<file path="config.mk">
export PLATFORM = asap7
export DESIGN_NAME = gpio_frame_tx
export DESIGN_NICKNAME = d
export VERILOG_FILES = /design/src/rtl/gpio_tx_pkg.sv /design/src/rtl/gpio_sync_fifo.sv /design/src/rtl/gpio_frame_tx.sv
export SDC_FILE = /design/constraint.sdc
export NUM_CORES = 1
export LEC_CHECK = 0
export BUFFER_PORTS_ARGS = -buffer_cell BUFx2_ASAP7_75t_R
export CAP_MARGIN = 20
export CORE_AREA = 0.8 0.8 15.1 15.3
export CORNER = BC
export CTS_CLUSTER_SIZE = 8
export DETAILED_ROUTE_END_ITERATION = 6
export DIE_AREA = 0 0 15.9 16.1
export PLACE_DENSITY_LB_ADDON = 0.15
export SLEW_MARGIN = 25
export SYNTH_ARGS = -nofsm -noshare
export SYNTH_HDL_FRONTEND = slang
export SYNTH_SLANG_ARGS = --single-unit
</file>
<file path="constraint.sdc">
# times in ps, capacitances in fF
create_clock -name clk -period 330 [get_ports clk]
set_input_delay 66 -clock clk [delete_from_list [all_inputs] [get_ports clk]]
set_output_delay 66 -clock clk [all_outputs]
set_load 5 [all_outputs]
</file>
<file path="src/rtl/gpio_tx_pkg.sv">
// Shared types and helpers for the GPIO return-path frame transmitter.
package gpio_tx_pkg;

   localparam int         FRAME_LEN         = 3;
   localparam int         BYTE_IDX_W        = 2;
   localparam logic [7:0] DEFAULT_SYNC_BYTE = 8'hA5;

   typedef enum logic [2:0] {
      IDLE    = 3'd0,
      SETUP   = 3'd1,
      WAIT_HI = 3'd2,
      WAIT_LO = 3'd3,
      ABORT   = 3'd4
   } tx_state_t;

   // Frame check byte: header xor payload.
   function automatic logic [7:0] chk_byte(input logic [7:0] sync_b, input logic [7:0] data_b);
      return sync_b ^ data_b;
   endfunction

endpackage

</file>
<file path="src/rtl/gpio_sync_fifo.sv">
// Single-clock sample buffer, 8 bits wide, DEPTH entries (power of two).
// Ports:
//   clk, rst_n      clock, async active-low reset (empties the buffer)
//   push, wr_data   write request and data; ignored while full
//   pop, rd_data    read request; rd_data shows the head entry
//   full, empty     derived from the registered occupancy count
module gpio_sync_fifo #(
   parameter int DEPTH = 8
) (
   input  logic       clk,
   input  logic       rst_n,
   input  logic       push,
   input  logic [7:0] wr_data,
   input  logic       pop,
   output logic [7:0] rd_data,
   output logic       full,
   output logic       empty
);

   localparam int AW = $clog2(DEPTH);

   logic [7:0]    mem [DEPTH];
   logic [AW-1:0] wr_ptr;
   logic [AW-1:0] rd_ptr;
   logic [AW:0]   count;
   logic          push_ok;
   logic          pop_ok;

   assign full    = (count == (AW+1)'(DEPTH));
   assign empty   = (count == '0);
   assign push_ok = push && !full;
   assign pop_ok  = pop && !empty;
   assign rd_data = mem[rd_ptr];

   always_ff @(posedge clk) begin
      if (push_ok) mem[wr_ptr] <= wr_data;
   end

   // Pointers are AW bits wide, so they wrap mod DEPTH on their own.
   always_ff @(posedge clk or negedge rst_n) begin
      if (!rst_n) begin
         wr_ptr <= '0;
         rd_ptr <= '0;
         count  <= '0;
      end else begin
         if (push_ok) wr_ptr <= wr_ptr + 1'b1;
         if (pop_ok)  rd_ptr <= rd_ptr + 1'b1;
         case ({push_ok, pop_ok})
            2'b10:   count <= count + 1'b1;
            2'b01:   count <= count - 1'b1;
            default: count <= count;
         endcase
      end
   end

endmodule

</file>
<file path="src/rtl/gpio_frame_tx.sv">
// Return-path transmitter: buffers averaged samples and sends each as a
// {SYNC, DATA, SYNC^DATA} frame over the GPIO bus with a four-phase req/ack.
// Ports:
//   clk, rst_n       clock, async active-low reset
//   in_valid/in_data/in_ready   sample input, write iff in_valid && in_ready
//   rpi_gpio_tx_o    frame byte to the RPi
//   rpi_tx_req_o     handshake request
//   rpi_tx_ack       handshake ack from the RPi (asynchronous)
//   busy             FSM not idle
//   timeout_err      one-cycle pulse when a frame is aborted
//   drop_cnt         samples rejected while full, saturating
//
// state   | meaning
// IDLE    | waiting for a buffered sample and ack low
// SETUP   | byte on the bus, raise req next edge
// WAIT_HI | req high, waiting for ack high
// WAIT_LO | req low, waiting for ack low
// ABORT   | timed out, waiting for ack low before idling
module gpio_frame_tx
   import gpio_tx_pkg::*;
#(
   parameter int         FIFO_DEPTH  = 8,
   parameter logic [7:0] SYNC_BYTE   = DEFAULT_SYNC_BYTE,
   parameter int         TIMEOUT_CYC = 100000,
   parameter int         TO_W        = 17
) (
   input  logic       clk,
   input  logic       rst_n,
   input  logic       in_valid,
   input  logic [7:0] in_data,
   output logic       in_ready,
   output logic [7:0] rpi_gpio_tx_o,
   output logic       rpi_tx_req_o,
   input  logic       rpi_tx_ack,
   output logic       busy,
   output logic       timeout_err,
   output logic [7:0] drop_cnt
);

   localparam logic [TO_W-1:0] TO_LOAD = TO_W'(TIMEOUT_CYC - 1);

   tx_state_t             state_q, state_n;
   logic [7:0]            data_q, data_n;
   logic [BYTE_IDX_W-1:0] idx_q, idx_n;
   logic [7:0]            tx_q, tx_n;
   logic                  req_q, req_n;
   logic [TO_W-1:0]       to_q, to_n;
   logic                  terr_n;
   logic                  ack_m, ack_s;
   logic                  fifo_full, fifo_empty, fifo_pop;
   logic [7:0]            fifo_data;

   gpio_sync_fifo #(.DEPTH(FIFO_DEPTH)) u_fifo (
      .clk     (clk),
      .rst_n   (rst_n),
      .push    (in_valid && in_ready),
      .wr_data (in_data),
      .pop     (fifo_pop),
      .rd_data (fifo_data),
      .full    (fifo_full),
      .empty   (fifo_empty)
   );

   assign in_ready      = !fifo_full;
   assign busy          = (state_q != IDLE);
   assign rpi_gpio_tx_o = tx_q;
   assign rpi_tx_req_o  = req_q;

   always_ff @(posedge clk or negedge rst_n) begin
      if (!rst_n) begin
         ack_m <= 1'b0;
         ack_s <= 1'b0;
      end else begin
         ack_m <= rpi_tx_ack;
         ack_s <= ack_m;
      end
   end

   always_ff @(posedge clk or negedge rst_n) begin
      if (!rst_n) begin
         drop_cnt <= '0;
      end else if (in_valid && !in_ready && drop_cnt != 8'hFF) begin
         drop_cnt <= drop_cnt + 1'b1;
      end
   end

   always_ff @(posedge clk or negedge rst_n) begin
      if (!rst_n) begin
         state_q     <= IDLE;
         data_q      <= '0;
         idx_q       <= '0;
         tx_q        <= '0;
         req_q       <= 1'b0;
         to_q        <= '0;
         timeout_err <= 1'b0;
      end else begin
         state_q     <= state_n;
         data_q      <= data_n;
         idx_q       <= idx_n;
         tx_q        <= tx_n;
         req_q       <= req_n;
         to_q        <= to_n;
         timeout_err <= terr_n;
      end
   end

   // Timeout is a down-counter loaded on each handshake phase; reaching zero
   // while still waiting aborts the frame TIMEOUT_CYC edges after the load.
   always_comb begin
      state_n  = state_q;
      data_n   = data_q;
      idx_n    = idx_q;
      tx_n     = tx_q;
      req_n    = req_q;
      to_n     = to_q;
      terr_n   = 1'b0;
      fifo_pop = 1'b0;
      case (state_q)
         IDLE: begin
            if (!fifo_empty && !ack_s) begin
               fifo_pop = 1'b1;
               data_n   = fifo_data;
               idx_n    = '0;
               tx_n     = SYNC_BYTE;
               state_n  = SETUP;
            end
         end
         SETUP: begin
            req_n   = 1'b1;
            to_n    = TO_LOAD;
            state_n = WAIT_HI;
         end
         WAIT_HI: begin
            if (ack_s) begin
               req_n   = 1'b0;
               to_n    = TO_LOAD;
               state_n = WAIT_LO;
            end else if (to_q == '0) begin
               req_n   = 1'b0;
               tx_n    = '0;
               terr_n  = 1'b1;
               state_n = ABORT;
            end else begin
               to_n = to_q - 1'b1;
            end
         end
         WAIT_LO: begin
            if (!ack_s) begin
               if (idx_q == BYTE_IDX_W'(FRAME_LEN - 1)) begin
                  tx_n    = '0;
                  state_n = IDLE;
               end else begin
                  idx_n   = idx_q + 1'b1;
                  tx_n    = (idx_q == '0) ? data_q : chk_byte(SYNC_BYTE, data_q);
                  state_n = SETUP;
               end
            end else if (to_q == '0) begin
               tx_n    = '0;
               terr_n  = 1'b1;
               state_n = ABORT;
            end else begin
               to_n = to_q - 1'b1;
            end
         end
         ABORT: begin
            if (!ack_s) state_n = IDLE;
         end
         default: state_n = IDLE;
      endcase
   end

endmodule

</file>
Yosys cells after proc, flatten, opt, wreduce, memory -nomap -nowiden:

Memory sizes are Yosys's and may differ from the RTL's. A register that Yosys moved wholly into a read port is not among the register bits.
Index checks and enable logic that the tools add are counted.

* logic and storage cells: 97
* flip-flop bits (word level): 52
* input bits: 12
* bits in read-only memories: 0
* output and inout port bits: 20
* memories: 1
* bits in latches: 0
* bits in writable memories: 64

Memories
* u_fifo.mem: words 8, bits a word 8, rd ports 1, clocked after Yosys merged registers in 1, write ports 1, line gpio_sync_fifo.sv:22 `logic [7:0] mem [DEPTH];`

* equal/unequal tests: 16
* multiplexer cells: 34
* magnitude comparators: 0
* $mul: 0
* reductions and logical operators: 26
* add/subtract/negate cells: 7
* shift-type cells: 0
* bitwise operators: 1
* div/mod/pow operators: 0

Operators by type and width (number)
* 2-to-1 mux 17 bit: 3
* one-hot mux 17 bit (3 select lines): 1
* 2-to-1 mux 8 bit: 6
* one-hot mux 8 bit (3 select lines): 1
* zero test 17 bit: 1
* subtractor 17 x 1 -> 17 bit, second input constant: 1
* 2-to-1 mux 3 bit: 5
* one-hot mux 3 bit (5 select lines): 1
* inequality test 2 bit, second input constant: 6
* 2-to-1 mux 1 bit: 10
* nonzero test 3 bit: 3
* adder 8 x 1 -> 8 bit, second input constant: 1
* inequality test 8 bit, second input constant: 1
* one-hot mux 4 bit (2 select lines): 1
* AND reduction 2 bit: 4
* adder 3 x 1 -> 3 bit, second input constant: 2
* == test 3 x 2 -> 1 bit, second input constant: 2
* logical AND 1 bit: 6
* 2-to-1 mux 2 bit: 3
* nonzero test 2 bit: 3
* adder 4 x 1 -> 4 bit, second input constant: 1
* == test 2 bit, second input constant: 2
* == test 4 bit, second input constant: 1
* zero test 1 bit: 4
* 14 further kinds: 15

Depth between registers and ports, before layout:

Gate-level depths: netlist of run 1.

* depth after elaboration: 8
* gate-level depth with buffers: 9
* depth with buffers taken out: 8

Cells and area by module:

A second synthesis of run 1 with hierarchy kept.

* cell total of the unflattened synthesis: 700
* area total of the unflattened synthesis: 96.636 sq um

By module, submodules not included
* gpio_sync_fifo: cells an instance 415, area each 55.156 sq um, times used 1
* gpio_frame_tx: cells an instance 285, area each 41.480 sq um, times used 1

Least setup slack after synthesis of run 1:

No wires, ideal clock.

* path type: reg-to-reg
* start point: register state_q[2]
* end point: register u_fifo.count[2]
* arrival time: 209.2 ps
* slack: 106.1 ps
* setup time: 14.7 ps
* cell stages (with the launch flop): 10
* data required time: 315.3 ps
* cell sequence: DFFASRHQNx1 > BUFx3 > NAND3x1 > NOR3x1 > AND2x2 > FAx1 > INVx1 > AND3x1 > AO21x1 > XNOR2x2

* word-level cells in the longest chain between the ends: 5
* elaborated cells on any way between the ends: 7
* classes of those cells: eq/ne: 2; mux: 2; reduce/logical: 3

RTL lines
* from (decl): line gpio_frame_tx.sv:42 `tx_state_t state_q, state_n;`
* from (signal assigned): line gpio_frame_tx.sv:97 `state_q <= state_n;`
* zero test 3 bit *: line gpio_frame_tx.sv:118 `case (state_q)`
* 2-to-1 mux 1 bit *: line gpio_frame_tx.sv:118
* logical AND 1 bit *: line gpio_sync_fifo.sv:32 `assign pop_ok = pop && !empty;`
* == test 2 x 1 -> 1 bit or == test 2 bit (tied branches): line gpio_sync_fifo.sv:48 `case ({push_ok, pop_ok})`
* one-hot mux 4 bit (2 select lines) or nonzero test 2 bit (tied branches)
* to (signal assigned): line gpio_sync_fifo.sv:49 `2'b10: count <= count + 1'b1;`
* to (signal assigned): line gpio_sync_fifo.sv:50 `2'b01: count <= count - 1'b1;`
* to (signal assigned): line gpio_sync_fifo.sv:51 `default: count <= count;`
* to (decl): line gpio_sync_fifo.sv:25 `logic [AW:0] count;`

Every way passes the cells marked *; elsewhere a longest branch is shown, timed or not.
A chain may end at the register's enable or synchronous reset.

Worst setup path after layout of run 1:

* start point: register state_q[0]
* end point: output busy

* word-level cells in the longest chain between the ends: 1

RTL lines
* nonzero test 3 bit: line gpio_frame_tx.sv:65 `assign busy = (state_q != IDLE);`
* to (decl): line gpio_frame_tx.sv:35 `output logic busy,`

Every way passes these cells.

==> results of run 1 <==
==> cell families after synthesis <==
family / count (synthesis) / synth area share [%]
fa+ha+maj: 2 / 0.370
simple gates: 243 / 25.0
other cells: 1 / 0.0482
xor+xnor: 12 / 2.14
buf+inv: 126 / 7.95
flops: 124 / 45.6
compound gates: 166 / 18.9
==> per-stage QoR <==
stage	hold WS [ps]	setup slack (ps)	total power [mW]	cell area [um^2]
after floorplan	30.8	106	2.35	93.3
after global placement	31.8	99.3	2.46	95.6
after detailed placement	31.5	95.6	2.47	95.6
after CTS	1.53	77.9	3.17	101
after global routing	11.5	72.3	3.27	101
final	15.0	77.9	3.16	101
==> state kept, by name (all words and copies together), names as in the netlist <==
register and cells:
to_q 17, u_fifo.count 4, ack_m 1, drop_cnt 8, rpi_tx_req_o 1, idx_q 2, data_q 8, u_fifo.mem 64
u_fifo.rd_ptr 3, timeout_err 1, rpi_gpio_tx_o 8, u_fifo.wr_ptr 3, state_q 3, ack_s 1
==> power by group through the flow <==
stage	registers, mW	clock network (mW)	logic, mW
after CTS	1.20	0.707	1.26
after global routing	1.22	0.726	1.33
after global placement	1.21	0	1.24
final	1.20	0.700	1.26
after detailed placement	1.22	0	1.26
after floorplan	1.18	0	1.17
==> cells in the mapped netlist (all sizes together), types with 4 or more instances <==
cell,instances,area [um^2]
AND2,18,1.57
AND3,25,2.42
AND4,16,1.63
AND5,5,0.758
AO21,86,7.55
AOI21,10,1.17
BUF,40,3.43
DFFASRHQN,60,22.7
DFFHQN,64,18.7
INV,86,3.79
NAND2,65,5.74
NOR2,61,5.34
OA21,13,1.33
OA211,34,3.97
OAI21,14,1.63
OAI22,4,0.583
OR2,4,0.350
OR3,33,2.90
OR4,8,0.816
OR5,4,0.467
XNOR2,12,1.94
==> final timing paths <==
| kind | end | slack, ps | depth (start not counted) |
|---|---|---|---|
| max in group asynchronous | data_q[3] | 248 | 1 |
| min reg2reg | ack_s | 31 | 1 |
| min | ack_m | 15 | 2 |
| max reg2reg | u_fifo.count[2] | 98 | 8 |
| min in group asynchronous | to_q[12] | 45 | 1 |
| max | busy | 78 | 2 |
==> final cells by class <==
cell class,instances,area share (%)
Multi-Input combinational cell,423,41.5
Clock buffer,25,5.13
Tap cell,106,3.05
Timing Repair Buffer,35,2.62
Inverter,86,3.74
Sequential cell,124,40.8
Clock inverter,7,0.561
Tie cell,60,2.59
==> routing by layer <==
metal / share of wire (%) / routed length [um]
M7: 0 / 0
M6: 0 / 0
M5: 1.8 / 29
M4: 6.1 / 97
M3: 51 / 814
M2: 41 / 654
==> metrics.md, run 1 <==
| Metric | Value |
|---|---|
| Cell-by-cell trace of the critical path | `NAND3x1 -> BUFx2` |
| Number of vias per cell after detailed routing | `6.72` |
| Multi-input combinational cell area | `42.1 um^2` |
| Count of final hold-check violations | `0` |
| Average wire length per cell after detail routing | `1.84 um` |
| Total global routing overflow | `0` |
| Combined flip-flop and latch cell area | `41.4 um^2` |
| Transition time at the pin with the least slew margin | `195 ps` |
| Clock Tree Root | `BUFx4` |
| Number of cells produced by synthesis | `674` |
| Number of placed instances with taps included | `833` |
| Post-synthesis cell type count | `39` |
| Routed wire length | `1600 um` |
| Crit path buffers/inverters | `1` |
| Number of top-level pins | `32` |
| Later-pin clock latency in the skew report | `62 ps` |
| Result of the run | `complete, no violations` |
| Global-route wire length before repair | `2650 um` |
| Final routed DRC violation total | `0` |
| First-pass iteration count of the detailed router | `4` |
| Number of cells in the finished layout apart from fillers | `866` |
| Antenna Diode Count | `0` |
| Placed wire-length estimate after detailed placement | `1080 um` |
| Die Area | `256 um^2` |
| Most frequent cells in the layout | `INVx1 (84), AO21x1 (84), NAND2x1 (64), DFFHQNx1 (64), NOR2x1 (61)` |
| Fillers | `1,022` |
| Worst Skew | `4.11 ps` |
| Critical path class | `register to output pin` |
| Top flip-flop cell by instance count after synthesis | `DFFHQNx1` |
| Post-Synthesis Cell Area | `90.7 um^2` |
| Max stage delay on crit path | `68 ps` |
| Worst R2R Start | `state_q[0]` |
| Launching element type of the critical path | `register` |
| Clock transition at the registers of the reported paths | `11 ps` |
| M3 routing resource usage after global routing | `16.4%` |
| Worst Setup SP | `state_q[0]` |
| YS warnings | `1` |
| Setup total negative slack | `0 ps` |
| Max Freq | `3.97 GHz` |
| Total of max-cap violations | `0` |
| Post-route core utilization | `49.7%` |
| Starting Density | `44.5%` |
| Hold buffers post-CTS | `0` |
| Via count of the first global-routing pass | `5,549` |
| Fraction of final layout cells sized beyond drive strength 1 | `21.2%` |
| Most used routing layer | `M2` |
| Sequential cell area fraction in the yosys report | `45.6%` |
| Area of the placeable core | `204 um^2` |
| Max Fanout on Critical Path | `10` |
| Overall track demand over capacity in global routing | `8.09%` |
| Power per Cell Area | `31,200 nW/um^2` |
| Arrival time at the worst endpoint | `186 ps` |
| Required time of the critical path | `264 ps` |
| Slowest cell on the critical path | `DFFASRHQNx1` |
| GPL Wtd Cong | `0.546` |
| Endpoint class of the critical path | `output pin` |
| Min Clock Period, post-route | `252 ps` |
| Slew Limit Headroom | `39.2%` |
| Relative contribution of combinational cells to total power | `39.8%` |
| Syn avg cell area | `0.135 um^2` |
| Largest delay share family, worst path | `flip-flops` |
| Number of buffer cells added on primary ports | `31` |
| Relative contribution of sequential cells to total power | `38.0%` |
| GRT M2 Usage | `18.5%` |
| Setup Buffers After CTS | `0` |
| Switching component of the power | `1.11 mW` |
| Final setup violation count | `0` |
| Tightest Hold Check Type | `primary input to register` |
| TritonCTS buffer count | `17` |
| Violation count after the first detailed-route iteration | `176` |
| Largest net degree at the start of global routing | `68` |
| Resized cells post-CTS | `0` |
| Die width | `15.9 um` |
| Number of max-slew violations in the final report | `0` |
| Die outline height | `16.1 um` |
| Seq cells post-synth | `124` |
| Vias post-DR | `5,816` |
| Sw Share | `35.0%` |
| HP Start | `rpi_tx_ack` |
| Worst vdd rail ir drop | `6.23 mV` |
| Internal power of the cells | `2.05 mW` |
| Net count, final | `760` |
| Synth-to-Final Area Change | `11.8%` |
| Proportion of power drawn by the clock network | `22.1%` |
| GR Layer Usage M4 | `2.78%` |
| Part of the cycle the worst path needs | `76.4%` |
| CTS tree | `built` |
| Unrepaired setup endpoints after global routing | `no` |
| Antenna violation net count after detailed routing | `0` |
| Clk buf depth | `2` |
| Leak pwr | `55.4 nW` |
| Clock Sinks | `124` |
| Async set or reset register ratio after synthesis | `48.4%` |
| Std-Cell Rows | `53` |
| CTS H-tree lvls | `4` |
(Power assumes the default switching activity.)
==> run 2, diff against run 1 <==
- clock period: 330 -> 260 ps (I/O delays scaled with it)
==> run 2 against run 1 <==
  * Critical path type unchanged
  * Die area stayed put
  * Via count grew 0.69%
  * Count of clock-buffer cells in the layout fell by 3
  * First-iteration DRC count decreased by 18%
  * Cell area increased by 1.4%
  * Routed wire length up 1.4%
  * Sequential power rose by 25%
  * Final cell count is 1.7% higher
  * Hold slack got worse by 5.8 ps
  * Clock skew is 0.18 ps lower
  * Flip-flop and latch count is the same
  * Clock power grew 22%
==> metrics.md, run 2 (synthesized netlist as in run 1, its figures left out) <==
| Metric | Value |
|---|---|
| Result of the run | `complete, no violations` |
| Number of buffer cells added on primary ports | `31` |
| Power per Cell Area | `39,000 nW/um^2` |
| Arrival time at the worst endpoint | `184 ps` |
| Total global routing overflow | `0` |
| Transition time at the pin with the least slew margin | `135 ps` |
| Clock Sinks | `124` |
| Die width | `15.9 um` |
| Register with the highest flop count | `u_fifo.mem` |
| Required time of the critical path | `208 ps` |
| Fraction of final layout cells sized beyond drive strength 1 | `22.7%` |
| Vias post-DR | `5,856` |
| Max stage delay on crit path | `56 ps` |
| Final routed DRC violation total | `0` |
| Most frequent cells in the layout | `INVx1 (84), AO21x1 (84), NAND2x1 (64), DFFHQNx1 (64), NOR2x1 (61)` |
| Max FFs per register | `64` |
| Tightest Hold Check Type | `primary input to async pin` |
| Setup total negative slack | `0 ps` |
| Die outline height | `16.1 um` |
| Final setup violation count | `0` |
| Via count of the first global-routing pass | `5,583` |
| Max Freq | `4.23 GHz` |
| Net count, final | `775` |
| Worst vdd rail ir drop | `8.49 mV` |
| Unrepaired setup endpoints after global routing | `no` |
| Average wire length per cell after detail routing | `1.84 um` |
| Part of the cycle the worst path needs | `90.9%` |
| Slew Limit Headroom | `57.8%` |
| Critical path class | `register to output pin` |
| Routed wire length | `1620 um` |
| Count of final hold-check violations | `0` |
| Biggest registers after layout | `u_fifo.mem x64, to_q x17` |
| Setup Buffers After CTS | `0` |
| Launching element type of the critical path | `register` |
| Global-route wire length before repair | `2650 um` |
| Clk buf depth | `2` |
| Largest net degree at the start of global routing | `68` |
| Min Clock Period, post-route | `236 ps` |
| Die Area | `256 um^2` |
| Placed wire-length estimate after detailed placement | `1100 um` |
| CTS tree | `built` |
| Area of the placeable core | `204 um^2` |
| Slowest cell on the critical path | `DFFASRHQNx1` |
| CTS H-tree lvls | `4` |
| Clock transition at the registers of the reported paths | `11 ps` |
| Leak pwr | `56.7 nW` |
| GPL Wtd Cong | `0.556` |
| Number of top-level pins | `32` |
| Largest delay share family, worst path | `flip-flops` |
| Final design area excluding fillers | `103 um^2` |
| Antenna Diode Count | `0` |
| Antenna violation net count after detailed routing | `0` |
| Post-route core utilization | `50.4%` |
| Violation count after the first detailed-route iteration | `144` |
| TritonCTS buffer count | `17` |
| Synth-to-Final Area Change | `13.4%` |
| Total of max-cap violations | `0` |
| Crit path buffers/inverters | `1` |
| Endpoint class of the critical path | `output pin` |
| Starting Density | `44.5%` |
| Number of vias per cell after detailed routing | `6.65` |
| Clock Tree Root | `BUFx4` |
| Number of max-slew violations in the final report | `0` |
| Overall track demand over capacity in global routing | `8.03%` |
| Worst Skew | `3.93 ps` |
| Later-pin clock latency in the skew report | `62 ps` |
| Post-placement cell area | `97.0 um^2` |
| Cell-by-cell trace of the critical path | `AND3x1 -> NAND2x1 -> BUFx2` |
| Max Fanout on Critical Path | `5` |
| Std-Cell Rows | `53` |
| First-pass iteration count of the detailed router | `4` |
[run 2: metrics by stage]
stage               total power [mW]  setup WS (ps)  hold slack, ps  instances
floorplan                       2.98           36.1            30.8        733
global placement                3.15           44.2            34.2        847
CTS                             4.02           22.3            10.5        881
global route                    4.15           16.5            9.59        881
detailed placement              3.17           39.7            35.0        847
finish                          4.01           23.6            9.27        881
[run 2: final timing paths]
| check | start | to | slack (ps) | cells after the start |
|---|---|---|---|---|
| worst max-delay path | u_fifo.count[0] | in_ready | 24 | 3 |
| worst min-delay path | rst_n | to_q[13] | 9 | 1 |
| worst max register to register | u_fifo.count[0] | u_fifo.count[2] | 36 | 8 |
| worst min register to register | ack_m | ack_s | 33 | 1 |
| max in group asynchronous | rst_n | to_q[5] | 183 | 2 |
| min in group clk | in_data[6] | u_fifo.mem[5][6] | 12 | 2 |
[run 2: final cells by class]
type	instances	area, um^2
well taps	106	3.09
inverters	86	3.79
tie cells	60	2.62
repair buffers	50	4.13
clock buffers	22	4.67
flip-flops and latches	124	41.4
fillers	1051	101
multi-input cells	423	42.1
clock inverters	10	1.09
[run 2: repair_timing]
action	4_1_cts	5_1_grt
gates resized for setup	0	0
hold buffers	2	0
endpoints found under the hold margin	1	0
[run 2: power breakdown]
part / switching [mW] / internal [mW]
clock network: 0.327 / 0.529
logic: 0.824 / 0.829
registers: 0.279 / 1.22
total: 1.43 / 2.58
[run 2: metal layers]
metal	global-route usage, %	routed length [um]	part of all wire [%]
M3	16.8	816	50
M2	18.1	668	41
M5	1.87	30	1.9
M4	2.37	101	6.2
M6	0	0	0
M7	0	0	0
